`config.mk`:
```
export PLATFORM = ihp-sg13g2
export DESIGN_NAME = cdb_arbiter
export DESIGN_NICKNAME = d
export VERILOG_FILES = /design/src/rtl/cdb_pkg.sv /design/src/rtl/rr_arbiter.sv /design/src/rtl/cdb_arbiter.sv
export SDC_FILE = /design/constraint.sdc
export NUM_CORES = 1
export LEC_CHECK = 0
export ABC_AREA = 1
export BUFFER_PORTS_ARGS = -buffer_cell sg13g2_buf_4
export CORE_AREA = 18 18 133 182
export DETAILED_ROUTE_END_ITERATION = 10
export DIE_AREA = 0 0 151 200
export MAX_ROUTING_LAYER = Metal4
export PLACE_DENSITY = 0.7
export SYNTH_ARGS = -nofsm -noshare
export SYNTH_HDL_FRONTEND = slang
export SYNTH_SLANG_ARGS = --single-unit
```
`constraint.sdc`:
```
create_clock -name clk -period 4.2 [get_ports clk]
set_input_delay 0.42 -clock clk [delete_from_list [all_inputs] [get_ports clk]]
set_output_delay 0.42 -clock clk [all_outputs]
set_load 0.02 [all_outputs]
```
`src/rtl/cdb_pkg.sv`:
```
// Shared definitions for the common data bus arbiter.
package cdb_pkg;

  localparam int unsigned N_REQ  = 4;
  localparam int unsigned TAG_W  = 6;
  localparam int unsigned DATA_W = 32;

  // Requester slots on the CDB; the ALU must stay at index 0.
  localparam int unsigned REQ_ALU = 0;
  localparam int unsigned REQ_MUL = 1;
  localparam int unsigned REQ_DIV = 2;
  localparam int unsigned REQ_AGU = 3;

  // Side-band flags that travel with an ALU result.
  typedef struct packed {
    logic branch;
    logic branch_taken;
    logic jalr;
    logic store_pc;
  } cdb_flags_t;

endpackage

```
`src/rtl/rr_arbiter.sv`:
```
// Combinational rotating-priority one-hot picker with a fixed index-0 override.
module rr_arbiter #(
  parameter int unsigned N_REQ = 4,
  parameter int unsigned PTR_W = 2
) (
  input  logic [N_REQ-1:0] req,
  input  logic [PTR_W-1:0] ptr,
  input  logic             override,
  output logic [N_REQ-1:0] gnt,
  output logic [PTR_W-1:0] gnt_idx,
  output logic             gnt_any
);

  logic [PTR_W-1:0] cand;

  // Override wins outright; otherwise scan from ptr upward, first requester wins.
  always_comb begin
    gnt     = '0;
    gnt_idx = '0;
    gnt_any = 1'b0;
    cand    = '0;
    if (override && req[0]) begin
      gnt[0]  = 1'b1;
      gnt_any = 1'b1;
    end else begin
      for (int unsigned k = 0; k < N_REQ; k++) begin
        cand = PTR_W'((32'(ptr) + k) % N_REQ);
        if (!gnt_any && req[cand]) begin
          gnt[cand] = 1'b1;
          gnt_idx   = cand;
          gnt_any   = 1'b1;
        end
      end
    end
  end

endmodule

```
`src/rtl/cdb_arbiter.sv`:
```
// Common data bus arbiter: picks one execution-unit result per cycle and
// broadcasts it on registered CDB fields the following cycle.
module cdb_arbiter #(
  parameter int unsigned N_REQ  = 4,
  parameter int unsigned DATA_W = 32,
  parameter int unsigned TAG_W  = 6
) (
  input  logic                    clk,
  input  logic                    rst,
  input  logic [N_REQ-1:0]        req,
  input  logic [N_REQ*TAG_W-1:0]  req_tag,
  input  logic [N_REQ*DATA_W-1:0] req_data,
  input  logic                    alu_branch,
  input  logic                    alu_branch_taken,
  input  logic                    alu_jalr,
  input  logic                    alu_store_pc,
  output logic [N_REQ-1:0]        gnt,
  output logic                    cdb_valid,
  output logic [TAG_W-1:0]        cdb_tag,
  output logic [DATA_W-1:0]       cdb_data,
  output logic                    cdb_branch,
  output logic                    cdb_branch_taken,
  output logic                    cdb_jalr,
  output logic                    cdb_store_pc
);

  import cdb_pkg::*;

  localparam int unsigned PTR_W = (N_REQ > 1) ? $clog2(N_REQ) : 1;

  logic [PTR_W-1:0]  ptr_q, ptr_d;
  logic              valid_q, valid_d;
  logic [TAG_W-1:0]  tag_q, tag_d;
  logic [DATA_W-1:0] data_q, data_d;
  cdb_flags_t        flags_q, flags_d;
  cdb_flags_t        alu_flags;

  logic              override;
  logic [N_REQ-1:0]  pick;
  logic [PTR_W-1:0]  pick_idx;
  logic              pick_any;

  // Dispatch stalls on branch/JALR resolution, so those ALU results jump the queue.
  assign override = req[REQ_ALU] & (alu_branch | alu_jalr);

  rr_arbiter #(
    .N_REQ (N_REQ),
    .PTR_W (PTR_W)
  ) u_rr (
    .req      (req),
    .ptr      (ptr_q),
    .override (override),
    .gnt      (pick),
    .gnt_idx  (pick_idx),
    .gnt_any  (pick_any)
  );

  assign gnt = rst ? pick : '0;

  // ALU flags as broadcast; taken is meaningless without a branch.
  always_comb begin
    alu_flags              = '0;
    alu_flags.branch       = alu_branch;
    alu_flags.branch_taken = alu_branch & alu_branch_taken;
    alu_flags.jalr         = alu_jalr;
    alu_flags.store_pc     = alu_store_pc;
  end

  // Next pointer and next bus contents; an idle bus is all zero.
  always_comb begin
    ptr_d   = ptr_q;
    valid_d = 1'b0;
    tag_d   = '0;
    data_d  = '0;
    flags_d = '0;
    if (pick_any) begin
      ptr_d   = (pick_idx == PTR_W'(N_REQ - 1)) ? '0 : pick_idx + 1'b1;
      valid_d = 1'b1;
      tag_d   = req_tag[pick_idx*TAG_W +: TAG_W];
      data_d  = req_data[pick_idx*DATA_W +: DATA_W];
      if (pick_idx == PTR_W'(REQ_ALU)) begin
        flags_d = alu_flags;
      end
    end
  end

  // Pointer and CDB output register.
  always_ff @(posedge clk or negedge rst) begin
    if (!rst) begin
      ptr_q   <= '0;
      valid_q <= 1'b0;
      tag_q   <= '0;
      data_q  <= '0;
      flags_q <= '0;
    end else begin
      ptr_q   <= ptr_d;
      valid_q <= valid_d;
      tag_q   <= tag_d;
      data_q  <= data_d;
      flags_q <= flags_d;
    end
  end

  assign cdb_valid        = valid_q;
  assign cdb_tag          = tag_q;
  assign cdb_data         = data_q;
  assign cdb_branch       = flags_q.branch;
  assign cdb_branch_taken = flags_q.branch_taken;
  assign cdb_jalr         = flags_q.jalr;
  assign cdb_store_pc     = flags_q.store_pc;

endmodule

```
==> reports/metrics.yaml, run 1 <==
grt_pass1_vias: 4157
fin_skew_ns: 0.00320
cts_buffers: 9
cts-root-buf: "buf_8"
finalMaxSlewViolations: 0
worst_pin_slew_ns: 0.294
layout_commonest_cell: "buf_4"
vias: 3968
ys_seq_area_frac: 0.347
rsz0062_at_grt: "no"
path_max_fanout: 8
yosysUniqueCellTypes: 25
setup_violations: 0
crit_arrival_ns: 2.37
cts_hold_buf: 0
fill_cells: 1173
drt_iter0_drc: 276
synth_comb_area_leader: "simple AND/OR/NAND/NOR gates"
design_area_sq_um: 9460
numPortBuffers: 208
fmax_mhz: 431
gp_congestion: 0.653
fin_tns_setup_ns: 0
grt_pass1_wl_um: 30300
worst-setup-path-type: "register to register"
syn_to_final_growth_pct: 48.8
power.density_nw_per_um2: 308
h-tree-depth: 3
dpl_cell_area_sq_um: 9230
vdd_drop_max_mv: 5.60
multi_input_comb_area_sq_um: 3260
vias_per_cell: 5.45
synth-seq-cells: 45
startpoint_type: "register"
cp.required_ns: 4.25
syn_inst: 488
cts_setup_buffers: 0
layout.nets: 889
synthMuxAreaShare: 0
core_sq_um: 18600
synthTopCellsByArea: "dfrbpq_1 (35%), nand3_1 (17%), nand2b_1 (11%), nand3b_1 (7.6%), a21oi_1 (5.9%)"
dp_hpwl_um: 17500
rows: 43
yosys_warnings: 1
cts_tree: "built"
final_util: 0.507
maxCapViolations: 0
post_drt_wl_per_cell_um: 27.9
drt_pass1_iterations: 4
antenna_found_initial: 0
synth.largest_area_cell: "dfrbpq_1"
synth_xor_area_frac: 0.00457
seqCellArea_sq_um: 2200
drcViolationCount: 0
worst_slack_ns: 1.88
synthSimpleGateAreaFrac: 0.443
nWellTaps: 0
cts-resized-gates: 0
worstHoldPathType: "register to register"
num_antenna_cells: 0
end_kind: "register"
wl_um: 20300
final_cell_mix: "buf_4 (208), nand3_1 (122), nand2b_1 (76), buf_1 (61), inv_1 (57)"
fanout_violations: 0
pre_cts_ws_ns: 1.89
start_util: 0.341
die_w_um: 151
synth.avg_cell_area_sq_um: 13.0
synth_area_sq_um: 6360
syn_nets: 650
grt_overflow: 0
leakage_uw: 0.635
clkSlewWorstSetupHoldPaths_ns: 0.03
clkLatencyLatePin_ns: 0.17
hold_violations: 0
grtUsageTotal: 0.125
grt_max_degree: 9
yosys.area.top_type_share: 0.347
slew_headroom: 0.883
power_uw: 2920
drive_above_1_share: 0.320
ant_nets: 0
finalCritPeriodShare: 0.553
boundaryPins: 209
synth_compound_area_frac: 0.0651
min_period_ns: 2.32
clock_sinks: 45
die-area_sq_um: 30200
max-clock-path-buffers: 2
die_y_um: 200
outcome: "complete, no violations"
where the power goes:
part           internal (uW)  total (uW)  switching, uW
clock network            160         272            112
logic                    702        1690            986
registers                907         956           48.8
worst paths after layout:
kind	slack, ns	end	cells past startpoint	start
max	1.88	cdb_data[21]	15	ptr_q[0]
min	0.39	ptr_q[1]	2	ptr_q[1]
max reg2reg	1.88	cdb_data[21]	15	ptr_q[0]
min reg2reg	0.39	ptr_q[1]	2	ptr_q[1]
max in group asynchronous	2.95	cdb_data[4]	4	rst
min in group asynchronous	0.46	cdb_data[27]	1	rst
per-layer routing:
metal / wire length, um / vias to the layer above / GRT usage
Metal4: 660 / 0 / 0.00508
Metal3: 7340 / 81 / 0.112
Metal1: - / 2115 / -
Metal2: 12300 / 1772 / 0.262
Metal5: 0 / - / -
stage by stage:
step           hold WS [ns]  std cells
6_report              0.387        728
5_1_grt               0.383        728
3_3_place_gp          0.368        716
3_5_place_dp          0.375        716
4_1_cts               0.384        728
2_1_floorplan         0.404        488
critical path: stages, from the launching register on:
cell and delay (ns):
dfrbpq_1 0.24, buf_1 0.19, inv_2 0.09, nand2_1 0.05, nand2_2 0.07, nand2_2 0.06, nand2_1 0.10, nand2_2 0.08
nand3_1 0.27, nand2_2 0.18, buf_1 0.23, buf_1 0.20, buf_1 0.21, nand2b_1 0.09, nand3_1 0.04, a21oi_1 0.09
cells by family (layout without fill, tap and decap cells):
| logic type | Yosys count | in the layout |
|---|---|---|
| AND/OR/NAND/NOR | 299 | 299 |
| buffers and inverters | 97 | 337 |
| AO/OA/AOI/OAI | 45 | 45 |
| flip-flops | 45 | 45 |
| XOR/XNOR | 2 | 2 |
synth_stat cells, drive strengths merged:
cell type and n:
a21oi 42, nand2b 76, nor2b 2, xor2 1, xnor2 1, and2 1, nand3 122, inv 56
nand4 1, buf 41, dfrbpq 45, nor3 8, nand3b 38, nand2 38, o21ai 3, nor2 13
area by class of cell:
type / count / share of cell area
clock buffer: 9 / 0.0224
clock inverter: 3 / 0.00173
sequential: 45 / 0.233
timing repair buffer: 269 / 0.366
multi-input combinational: 346 / 0.344
inverter: 56 / 0.0326
state kept, by name, summed over array words and instances, names as in the netlist:
register / count
cdb_store_pc: 1
cdb_branch_taken: 1
cdb_branch: 1
cdb_jalr: 1
cdb_data: 32
ptr_q: 2
cdb_valid: 1
cdb_tag: 6
Note: power is estimated with default switching activity, not from simulation.
==> run 2: changes to the inputs <==
==> constraint.sdc (replaced) <==
create_clock -name clk -period 2.33 [get_ports clk]
set_input_delay 0.233 -clock clk [delete_from_list [all_inputs] [get_ports clk]]
set_output_delay 0.233 -clock clk [all_outputs]
set_load 0.02 [all_outputs]
==> run 2 against run 1 <==
Against the previous run:
- sequential power grew 81%
- register-to-register slack lost 1.5 ns
- routed wire length grew 0.21%
- highest routed layer unchanged
- first-iteration DRC count grew 31%
- setup slack lost 1.6 ns
- largest cell class unchanged
- sequential share of layout area is essentially flat
==> reports/metrics.yaml, run 2 (synthesized netlist as in run 1, its figures left out) <==
rows: 43
setup_violations: 0
cts-root-buf: "buf_8"
cp_cell_sequence: "buf_1 > xnor2_1 > nand2_1 > nand3_1 > a21oi_2 > nand2_2 > buf_1 > nor3_1 > buf_4"
r2r_setup_slack_ns: 0.39
crit_slowest_cell: "dfrbpq_1"
fin_skew_ns: 0.00220
cts_setup_buffers: 0
post_drt_wl_per_cell_um: 28.0
start_util: 0.341
fill_cells: 1148
fmax_mhz: 496
fin_tns_setup_ns: 0
routed-wl-metal4_um: 1070
worst-setup-path-type: "register to output port"
min_from: "alu_store_pc"
die-area_sq_um: 30200
drive_above_1_share: 0.325
nWellTaps: 0
cp.required_ns: 2.10
layout.nets: 888
final_util: 0.508
clkLatencyLatePin_ns: 0.18
h-tree-depth: 3
drt_iter0_drc: 361
end_kind: "output port"
cts_buffers: 9
max_stage_delay_ns: 0.25
drcViolationCount: 0
cts-resized-gates: 0
final_cell_mix: "buf_4 (209), nand3_1 (122), nand2b_1 (76), inv_1 (57), buf_1 (57)"
core_sq_um: 18600
cpMostUsedCell: "buf_1"
gp_congestion: 0.658
wl_metal2_um: 12000
cts_hold_buf: 0
r2r_end: "cdb_data[18]"
worst-r2r-cell-count: 13
syn_to_final_growth_pct: 48.9
num_antenna_cells: 0
cts_tree: "built"
grt_overflow: 0
worst_pin_slew_ns: 0.265
finalMaxSlewViolations: 0
rsz0062_at_grt: "no"
clkSlewWorstSetupHoldPaths_ns: 0.03
worstHoldPathType: "primary input to register"
regToRegStartpoint: "ptr_q[0]"
leakage_uw: 0.640
die_y_um: 200
largest_reg_flops: 32
clock_sinks: 45
vias_per_cell: 5.69
max-clock-path-buffers: 2
antenna_found_initial: 0
boundaryPins: 209
drt_pass1_iterations: 4
metal3_length_um: 7220
grt_pass1_vias: 4165
grt_max_degree: 9
ant_nets: 0
cp_num_buf_inv: 3
die_w_um: 151
grt_pass1_wl_um: 30200
vias: 4134
worst_slack_ns: 0.313
crit_arrival_ns: 1.78
vdd_drop_max_mv: 16.3
outcome: "complete, no violations"
power.density_nw_per_um2: 558
hold_violations: 0
maxCapViolations: 0
slew_headroom: 0.894
dp_hpwl_um: 17600
crit_family: "simple AND/OR/NAND/NOR gates"
grtUsageTotal: 0.126
layout_commonest_cell: "buf_4"
numPortBuffers: 208
pre_cts_ws_ns: 0.395
fanout_violations: 0
min_period_ns: 2.02
startpoint_type: "register"
holdPathEnd: "cdb_store_pc"
wl_um: 20300
hold_path_depth: 3
path_max_fanout: 8
finalCritPeriodShare: 0.866
[run 2: worst max path at each step]
stage | from | cells past startpoint | endpoint | slack [ns]
after floorplan | ptr_q[0] | 13 | gnt[3] | 0.83
after global placement | ptr_q[0] | 13 | cdb_data[1] | 0.49
after detailed placement | ptr_q[0] | 13 | cdb_data[18] | 0.39
after CTS | ptr_q[0] | 11 | gnt[3] | 0.31
after global routing | ptr_q[0] | 9 | gnt[3] | 0.15
final | ptr_q[0] | 9 | gnt[3] | 0.31
[run 2: stage by stage]
step	cells	hold WS (ns)	area (sq um)	total power (uW)
after detailed placement	715	0.387	9240	4810
final	727	0.204	9460	5280
after global placement	715	0.389	9240	4720
after CTS	727	0.192	9460	5320
after global routing	727	0.191	9460	5690
after floorplan	488	0.320	6360	3920
[run 2: routing by layer]
layer / vias up / part of all wire / global-route usage
Metal1: 2111 / - / -
Metal5: - / 0 / -
Metal3: 163 / 0.36 / 0.111
Metal4: 0 / 0.052 / 0.00433
Metal2: 1860 / 0.59 / 0.266
[run 2: area by class of cell]
cell class | count | area, sq um | area share
Clock buffer | 9 | 212 | 0.0224
Inverter | 56 | 308 | 0.0326
Sequential cell | 45 | 2200 | 0.233
Multi-Input combinational cell | 346 | 3260 | 0.344
Timing Repair Buffer | 268 | 3470 | 0.366
Clock inverter | 3 | 16.3 | 0.00173
[run 2: report_power, final]
part / switching, uW / internal, uW
Combinational: 1780 / 1270
Clock: 208 / 288
Sequential: 93.3 / 1630
[run 2: worst min-delay path: cells and delay by family]
family,cells,cell delay (ns)
simple gates,1,0.03
buf+inv,2,0.09
==> run 3: changes to the inputs <==
--- a/config.mk
+++ b/config.mk
@@ -6,12 +6,12 @@
 export NUM_CORES = 1
 export LEC_CHECK = 0
 export ABC_AREA = 1
-export BUFFER_PORTS_ARGS = -buffer_cell sg13g2_buf_4
 export CORE_AREA = 18 18 133 182
 export DETAILED_ROUTE_END_ITERATION = 10
 export DIE_AREA = 0 0 151 200
+export DONT_BUFFER_PORTS = 1
 export MAX_ROUTING_LAYER = Metal4
-export PLACE_DENSITY = 0.7
+export PLACE_DENSITY = 0.57
 export SYNTH_ARGS = -nofsm -noshare
 export SYNTH_HDL_FRONTEND = slang
 export SYNTH_SLANG_ARGS = --single-unit
==> run 3 against run 2 <==
Against the previous run:
- clock skew is 0.0016 ns higher
- critical endpoint unchanged
- utilization is 16 points lower
- sequential share of layout area is 11 points higher
- count of clock-buffer cells in the layout stayed put
- first-iteration DRC count is 52% lower
- via count is 18% lower
- hold slack worse by 0.055 ns
- fmax is 1.4% lower
- cell area is 31% lower
==> reports/metrics.yaml, run 3 (synthesized netlist as in run 1, its figures left out) <==
die-area_sq_um: 30200
vias_per_cell: 6.44
cts_setup_buffers: 0
worst_slack_ns: 0.284
fin_tns_setup_ns: 0
drt_pass1_iterations: 4
clkSlewWorstSetupHoldPaths_ns: 0.03
finalMaxSlewViolations: 0
setup_violations: 0
cts_tree: "built"
startpoint_type: "register"
min_period_ns: 2.05
cts-resized-gates: 0
drive_above_1_share: 0.0612
grt_overflow: 0
fin_skew_ns: 0.00381
num_antenna_cells: 0
grtUsageTotal: 0.105
gp_congestion: 0.684
maxCapViolations: 0
antenna_found_initial: 0
cts-root-buf: "buf_8"
die_y_um: 200
boundaryPins: 209
rsz0062_at_grt: "no"
clock_sinks: 45
drcViolationCount: 0
fanout_violations: 0
cp.required_ns: 2.10
numPortBuffers: 0
largest_reg_flops: 32
h-tree-depth: 3
post_drt_wl_per_cell_um: 33.9
max-clock-path-buffers: 2
cts_hold_buf: 0
path_max_fanout: 8
rows: 43
worst-setup-path-type: "register to output port"
cpMostUsedCell: "buf_1"
slew_headroom: 0.898
hold_violations: 0
vias: 3370
finalCritPeriodShare: 0.878
end_kind: "output port"
grt_max_degree: 47
worst_pin_slew_ns: 0.255
crit_slowest_cell: "dfrbpq_1"
nWellTaps: 0
die_w_um: 151
outcome: "complete, no violations"
core_sq_um: 18600
fmax_mhz: 489
crit_arrival_ns: 1.81
grt_pass1_vias: 3284
cts_buffers: 9
final_cell_mix: "nand3_1 (122), nand2b_1 (76), inv_1 (57), buf_1 (57), dfrbpq_1 (45)"
cp_cell_sequence: "buf_1 > xnor2_1 > nand2_1 > nand3_1 > a21oi_2 > nand2_2 > buf_1 > nor3_1 > buf_2"
start_util: 0.341
ant_nets: 0
clkLatencyLatePin_ns: 0.18
grt_pass1_wl_um: 25000
worstHoldPathType: "primary input to register"
layout.nets: 684
wl_um: 17800
drt_iter0_drc: 172
fill_cells: 1288
max_stage_delay_ns: 0.23
dp_hpwl_um: 14600
pre_cts_ws_ns: 0.402
syn_to_final_growth_pct: 2.11
layout_commonest_cell: "nand3_1"
==> run 3: cell count changes in the layout (fill, tap and decap cells not counted) <==
cell	delta
buf_8	+1
buf_4	-209
buf_2	+4
==> run 3: worst max-delay path, delay by kind of cell (launching register included) <==
family | cells | cell delay (ns)
and+or+nand+nor | 4 | 0.53
AOI/OAI and AO/OA | 1 | 0.21
DFF | 1 | 0.23
buffers and inverters | 3 | 0.53
xor gates and xnor gates | 1 | 0.13
==> run 3: layer usage <==
metal	wire length [um]	up-vias	GRT usage
Metal1	-	1706	-
Metal2	10300	1566	0.213
Metal3	6800	98	0.102
Metal4	667	0	0.000747
Metal5	0	-	-
==> run 3: path summary, 6_finish.rpt <==
path	startpoint	endpoint	slack, ns	depth (start not counted)
min in group asynchronous	rst	cdb_data[2]	0.16	0
setup / recovery	ptr_q[0]	gnt[3]	0.28	9
max in group asynchronous	rst	cdb_data[25]	2.14	0
hold reg to reg	ptr_q[0]	ptr_q[0]	0.41	2
setup reg to reg	ptr_q[0]	cdb_data[9]	0.36	14
hold / removal	alu_branch_taken	cdb_branch_taken	0.15	1
==> run 3: area by class of cell <==
| cell class | instances | area (sq um) | area share |
|---|---|---|---|
| Multi-Input combinational cell | 346 | 3260 | 0.502 |
| Sequential cell | 45 | 2200 | 0.340 |
| Timing Repair Buffer | 64 | 492 | 0.0758 |
| Inverter | 56 | 308 | 0.0475 |
| Clock buffer | 9 | 212 | 0.0327 |
| Clock inverter | 3 | 16.3 | 0.00252 |
==> run 3: metrics by stage <==
stage               hold slack, ns  instance area [sq um]  instances  utilization
floorplan                    0.320                   6360        488            -
global placement             0.328                   6260        511        0.336
detailed placement           0.330                   6260        511        0.336
CTS                          0.134                   6490        523        0.348
global route                 0.127                   6490        523        0.348
finish                       0.148                   6490        523        0.348
Power of run 3 is left out: the tool's default activity adds up to more than one toggle a clock period on the data nets, which glitch-free logic cannot reach.
